File: src/rtl/arbiter_2to1_rr_pkg.sv
// Shared types and client encodings for the 2-client round-robin arbiter.
package arbiter_pkg;

  typedef enum logic [1:0] {IDLE, GRANT0, GRANT1} arb_state_t;

  // Matches the sel encoding consumed by decoder_2to1
  localparam logic CLIENT0 = 1'b0;
  localparam logic CLIENT1 = 1'b1;

endpackage

File: src/rtl/arbiter_2to1_rr_if.sv
// Request/grant bundle between the two clients and the round-robin arbiter.
interface arbiter_2to1_rr_if #(
  parameter int CNT_W = 2
);
  logic             req0;
  logic             req1;
  logic             done;
  logic             en;
  logic             sel;
  logic [CNT_W-1:0] hold_cnt;
  logic             switch_p;

  modport master (
    output req0, req1, done,
    input  en, sel, hold_cnt, switch_p
  );

  modport slave (
    input  req0, req1, done,
    output en, sel, hold_cnt, switch_p
  );
endinterface

File: src/rtl/arbiter_2to1_rr_hold_counter.sv
// Saturating hold counter: counts granted cycles, stops at MAX_HOLD-1.
module hold_counter #(
  parameter int MAX_HOLD = 4,
  parameter int CNT_W    = $clog2(MAX_HOLD)
) (
  input  logic             clk,
  input  logic             rst,
  input  logic             clr,
  input  logic             en,
  output logic [CNT_W-1:0] cnt,
  output logic             at_max
);

  assign at_max = (cnt == CNT_W'(MAX_HOLD - 1));

  always_ff @(posedge clk) begin
    if (rst || clr) begin
      cnt <= '0;
    end else if (en && !at_max) begin
      cnt <= cnt + 1'b1;
    end
  end

endmodule

File: src/rtl/arbiter_2to1_rr.sv
// Two-client round-robin arbiter producing registered en/sel for decoder_2to1,
// with bounded hold time under contention and direct owner-to-owner handoff.
module arbiter_2to1_rr
  import arbiter_pkg::*;
#(
  parameter int MAX_HOLD = 4,
  parameter int CNT_W    = $clog2(MAX_HOLD)
) (
  input  logic             clk,
  input  logic             rst,
  arbiter_2to1_rr_if.slave bus
);

  arb_state_t       state, state_n;
  logic             last, last_n;
  logic             en_q, sel_q, sw_q;
  logic             switch_n;
  logic             cnt_clr;
  logic             at_max;
  logic [CNT_W-1:0] cnt;

  always_ff @(posedge clk) begin
    if (rst) begin
      state <= IDLE;
      last  <= CLIENT1;
      en_q  <= 1'b0;
      sel_q <= 1'b0;
      sw_q  <= 1'b0;
    end else begin
      state <= state_n;
      last  <= last_n;
      en_q  <= (state_n != IDLE);
      sel_q <= (state_n == GRANT1);
      sw_q  <= switch_n;
    end
  end

  always_comb begin
    state_n  = state;
    switch_n = 1'b0;
    last_n   = last;
    case (state)
      IDLE: begin
        if (bus.req0 && bus.req1) begin
          state_n = (last == CLIENT0) ? GRANT1 : GRANT0;
        end else if (bus.req0) begin
          state_n = GRANT0;
        end else if (bus.req1) begin
          state_n = GRANT1;
        end
      end
      GRANT0: begin
        if (bus.req1 && (bus.done || !bus.req0 || at_max)) begin
          state_n  = GRANT1;
          switch_n = 1'b1;
        end else if (bus.done || !bus.req0) begin
          state_n = IDLE;
        end
      end
      GRANT1: begin
        if (bus.req0 && (bus.done || !bus.req1 || at_max)) begin
          state_n  = GRANT0;
          switch_n = 1'b1;
        end else if (bus.done || !bus.req1) begin
          state_n = IDLE;
        end
      end
      default: state_n = IDLE;
    endcase
    if (state_n == GRANT0) begin
      last_n = CLIENT0;
    end else if (state_n == GRANT1) begin
      last_n = CLIENT1;
    end
  end

  // Counter restarts on any state change (grant entry) and while idle
  assign cnt_clr = (state_n != state) || (state_n == IDLE);

  hold_counter #(
    .MAX_HOLD (MAX_HOLD),
    .CNT_W    (CNT_W)
  ) u_hold (
    .clk    (clk),
    .rst    (rst),
    .clr    (cnt_clr),
    .en     (!cnt_clr),
    .cnt    (cnt),
    .at_max (at_max)
  );

  assign bus.en       = en_q;
  assign bus.sel      = sel_q;
  assign bus.hold_cnt = cnt;
  assign bus.switch_p = sw_q;

endmodule

File: src/flat_wrapper.sv
// flat-port wrapper written by rule: the top's interface ports become plain ports
module arbiter_2to1_rr_flat import arbiter_pkg::*;
#(
  parameter int MAX_HOLD = 4,
  parameter int CNT_W    = $clog2(MAX_HOLD)
)
  (clk, rst, bus_req0, bus_req1, bus_done, bus_en, bus_sel, bus_hold_cnt, bus_switch_p);
  arbiter_2to1_rr_if #(.CNT_W(CNT_W)) bus_i ();
  input  logic clk;
  input  logic rst;
  input wire logic [$bits(bus_i.req0)-1:0] bus_req0;
  input wire logic [$bits(bus_i.req1)-1:0] bus_req1;
  input wire logic [$bits(bus_i.done)-1:0] bus_done;
  output wire logic [$bits(bus_i.en)-1:0] bus_en;
  output wire logic [$bits(bus_i.sel)-1:0] bus_sel;
  output wire logic [$bits(bus_i.hold_cnt)-1:0] bus_hold_cnt;
  output wire logic [$bits(bus_i.switch_p)-1:0] bus_switch_p;
  assign bus_i.req0 = bus_req0;
  assign bus_i.req1 = bus_req1;
  assign bus_i.done = bus_done;
  assign bus_en = bus_i.en;
  assign bus_sel = bus_i.sel;
  assign bus_hold_cnt = bus_i.hold_cnt;
  assign bus_switch_p = bus_i.switch_p;
  arbiter_2to1_rr #(.MAX_HOLD(MAX_HOLD), .CNT_W(CNT_W)) u_core (.clk(clk), .rst(rst), .bus(bus_i));
endmodule
File: config.mk
export PLATFORM = asap7
export DESIGN_NAME = arbiter_2to1_rr_flat
export DESIGN_NICKNAME = d
export VERILOG_FILES = /design/src/rtl/arbiter_2to1_rr_pkg.sv /design/src/rtl/arbiter_2to1_rr_if.sv /design/src/rtl/arbiter_2to1_rr_hold_counter.sv /design/src/rtl/arbiter_2to1_rr.sv /design/src/flat_wrapper.sv
export SDC_FILE = /design/constraint.sdc
export NUM_CORES = 1
export LEC_CHECK = 0
export ABC_AREA = 0
export ABC_CLOCK_PERIOD_IN_PS = 470
export BUFFER_PORTS_ARGS = -buffer_cell BUFx2_ASAP7_75t_R
export CORE_AREA = 1 1 5.1 5.3
export CORNER = WC
export DETAILED_ROUTE_END_ITERATION = 12
export DIE_AREA = 0 0 6.1 6.3
export GPL_TIMING_DRIVEN = 0
export PLACE_DENSITY = 0.62
export SLEW_MARGIN = 15
export SYNTH_ARGS = -nofsm -noshare
export SYNTH_HDL_FRONTEND = slang
export SYNTH_SLANG_ARGS = --single-unit
export TNS_END_PERCENT = 30
File: constraint.sdc
# times in ps, capacitances in fF
create_clock -name clk -period 470 [get_ports clk]
set_input_delay 141 -clock clk [delete_from_list [all_inputs] [get_ports clk]]
set_output_delay 141 -clock clk [all_outputs]
set_load 5 [all_outputs]
==> results.py <==
metrics = {
    "outcome": {
        "status": "completed",
    },
    "critical_path": {
        "critical_path.top_delay_family": "flip-flops",
        "cp_slowest_cell": "DFFHQNx1",
        "path_cells": "INVx1, BUFx2",
        "r2r_start": "u_core.u_hold.cnt[1]",
        "setup.worst_path.end_class": "output port",
        "crit_buf_inv": 2,
        "cp-start-kind": "register",
        "cp-startpoint": "u_core.u_hold.cnt[0]",
        "max_stage_delay_ps": 103,
        "crit_type": "register to output port",
        "critPathRequiredTime_ps": 329,
        "arrival_ps": 241,
        "worstPathMaxFanout": 5,
    },
    "sta": {
        "rsz0062_at_grt": "no",
        "slew_headroom": 0.736,
        "setup_tns_ps": 0,
        "finalMaxSlewViolations": 0,
        "setup-violations-final": 0,
        "skew_ps": 3.08,
        "whs_ps": 96.2,
        "fin_crit_ps": 382,
        "worstMarginPinSlew_ps": 84.6,
        "fin_crit_sh": 0.812,
        "fmax_mhz": 2620,
        "setup_ws_ps": 88.3,
        "hold_viol": 0,
    },
    "clock_network": {
        "clk_pin_slew_ps": 22,
        "htree_levels": 1,
        "cts_sinks": 7,
        "cts_made_buffers": 3,
        "clk_latency_ps": 54,
        "postCtsHoldBufs": 0,
        "cts_resized": 0,
        "cts-root-buf": "BUFx2",
        "cts_tree": "built",
        "cts_setup_buffers": 0,
        "clockBufferDepth": 2,
    },
    "worst_hold_path": {
        "hold_start": "u_core.u_hold.cnt[0]",
        "min_path_type": "register to register",
    },
    "die": {
        "die_h_um": 6.30,
        "die_area_um2": 38.4,
        "placementRows": 15,
        "core_area_um2": 16.4,
        "start_util": 0.315,
        "die_x_um": 6.10,
        "ioPinCount": 10,
    },
    "placement": {
        "place_ws_ps": 60.4,
        "dp_hpwl_um": 70.3,
        "port_buffers": 9,
        "place.gp.congestion": 0.457,
        "post_dp_cell_area_um2": 6.69,
    },
    "global_route": {
        "overflow": 0,
        "grt_usage": 0.0325,
        "grt_pass1_vias": 415,
        "grt_max_degree": 7,
        "grt_pass1_wl_um": 150,
    },
    "layout": {
        "num-fill-cells": 93,
        "mostFrequentLayoutCells": "BUFx2 (13), INVx1 (9), DFFHQNx1 (7)",
        "final_common_cell": "BUFx2",
        "areaGrowthSynthToFinish_pct": 35.3,
        "final_area_um2": 6.98,
        "final_nets": 61,
        "n_antenna_cell": 0,
        "drive_gt1_frac": 0.382,
    },
    "power_and_ir_drop": {
        "pwr_density_cell_mw_per_mm2": 5390,
        "power_leakage_nw": 76.2,
        "irDropWorstVdd_mv": 0.788,
    },
    "drt": {
        "drt-initial-drc-count": 31,
        "wl_per_cell_um": 0.988,
        "wl_m4_um": 4,
        "first_pass_iters": 3,
        "drc": 0,
        "avgViaCountPerCell": 4.53,
        "via_count": 385,
        "wl_um": 84,
        "final_antenna_net_count": 0,
        "wl_m2_um": 31,
        "m3WireLength_um": 39,
    },
    "logic_synthesis": {
        "syn_inst": 42,
        "syn_area_um2": 5.16,
        "syn_avg_cell_area_um2": 0.123,
        "ys_types": 15,
        "yosysWarnings": 1,
        "synth-seq-cells": 7,
        "synth_nets": 47,
        "yosysSeqAreaShare": 0.395,
    },
    "job": {
        "cap_violations": 0,
    },
}
==> worst register-to-register path: stages, from the launching register on <==
cell	delay, ps
DFFHQNx1	108
OA211x2	66
OR4x1	77
NAND3x1	36
OA21x2	38
==> kinds of logic (layout without fill, tap and decap cells) <==
family	Yosys count	after routing	share of synthesized area
DFF	7	7	0.395
AOI/OAI and AO/OA	12	12	0.274
buffers and inverters	11	24	0.0989
and+or+nand+nor	12	12	0.232
==> power breakdown <==
part | internal (mW) | switching, mW | leakage [nW]
clock network | 0.00665 | 0.00494 | 3.77
registers | 0.0161 | 0.00116 | 19.4
logic | 0.00390 | 0.00480 | 53.0
==> area by class of cell <==
cell class                 instances  area [um2]  area share
multi-input combinational         24        2.61       0.374
sequential                         7        2.04       0.292
tap                               30       0.875       0.125
timing repair buffer               9       0.656      0.0939
clock buffer                       4       0.292      0.0418
inverter                          11       0.510      0.0731
==> cells in the mapped netlist, drive strengths merged <==
cell type | n | area [um2]
AOI21 | 3 | 0.350
INV | 11 | 0.510
AND3 | 2 | 0.175
OR4 | 5 | 0.510
AO31 | 1 | 0.233
AO21 | 3 | 0.262
NAND3 | 1 | 0.160
OA211 | 2 | 0.233
OA21 | 1 | 0.102
NOR2 | 1 | 0.0875
NAND2 | 1 | 0.0875
AND2 | 2 | 0.175
DFFHQN | 7 | 2.04
OAI21 | 2 | 0.233
==> per-stage QoR <==
step	total power, mW	utilization	cells
3_3_place_gp	0.0265	0.408	81
6_report	0.0376	0.426	85
2_1_floorplan	0.0243	-	42
3_5_place_dp	0.0265	0.408	81
5_1_grt	0.0389	0.426	85
4_1_cts	0.0379	0.426	85
==> sequential cells by signal, indices dropped and copies added (netlist names) <==
| name | flops |
|---|---|
| u_core.bus.switch_p | 1 |
| u_core.last | 1 |
| u_core.bus.en | 1 |
| u_core.u_hold.cnt | 2 |
| u_core.state | 1 |
| u_core.bus.sel | 1 |
==> layer usage <==
| layer | GRT usage | vias up | part of all wire |
|---|---|---|---|
| M4 | 0.00573 | 9 | 0.048 |
| M1 | - | 168 | - |
| M5 | 0.0392 | 0 | 0.095 |
| M3 | 0.0545 | 17 | 0.46 |
| M7 | 0 | - | 0 |
| M6 | 0 | 0 | 0 |
| M2 | 0.0625 | 191 | 0.37 |
==> worst paths after layout <==
path	depth (start not counted)	slack, ps	to
hold reg to reg	1	96	u_core.u_hold.cnt[1]
setup reg to reg	4	128	u_core.last
hold / removal	1	96	u_core.u_hold.cnt[1]
setup / recovery	2	88	bus_hold_cnt[0]
(Power assumes the default switching activity.)
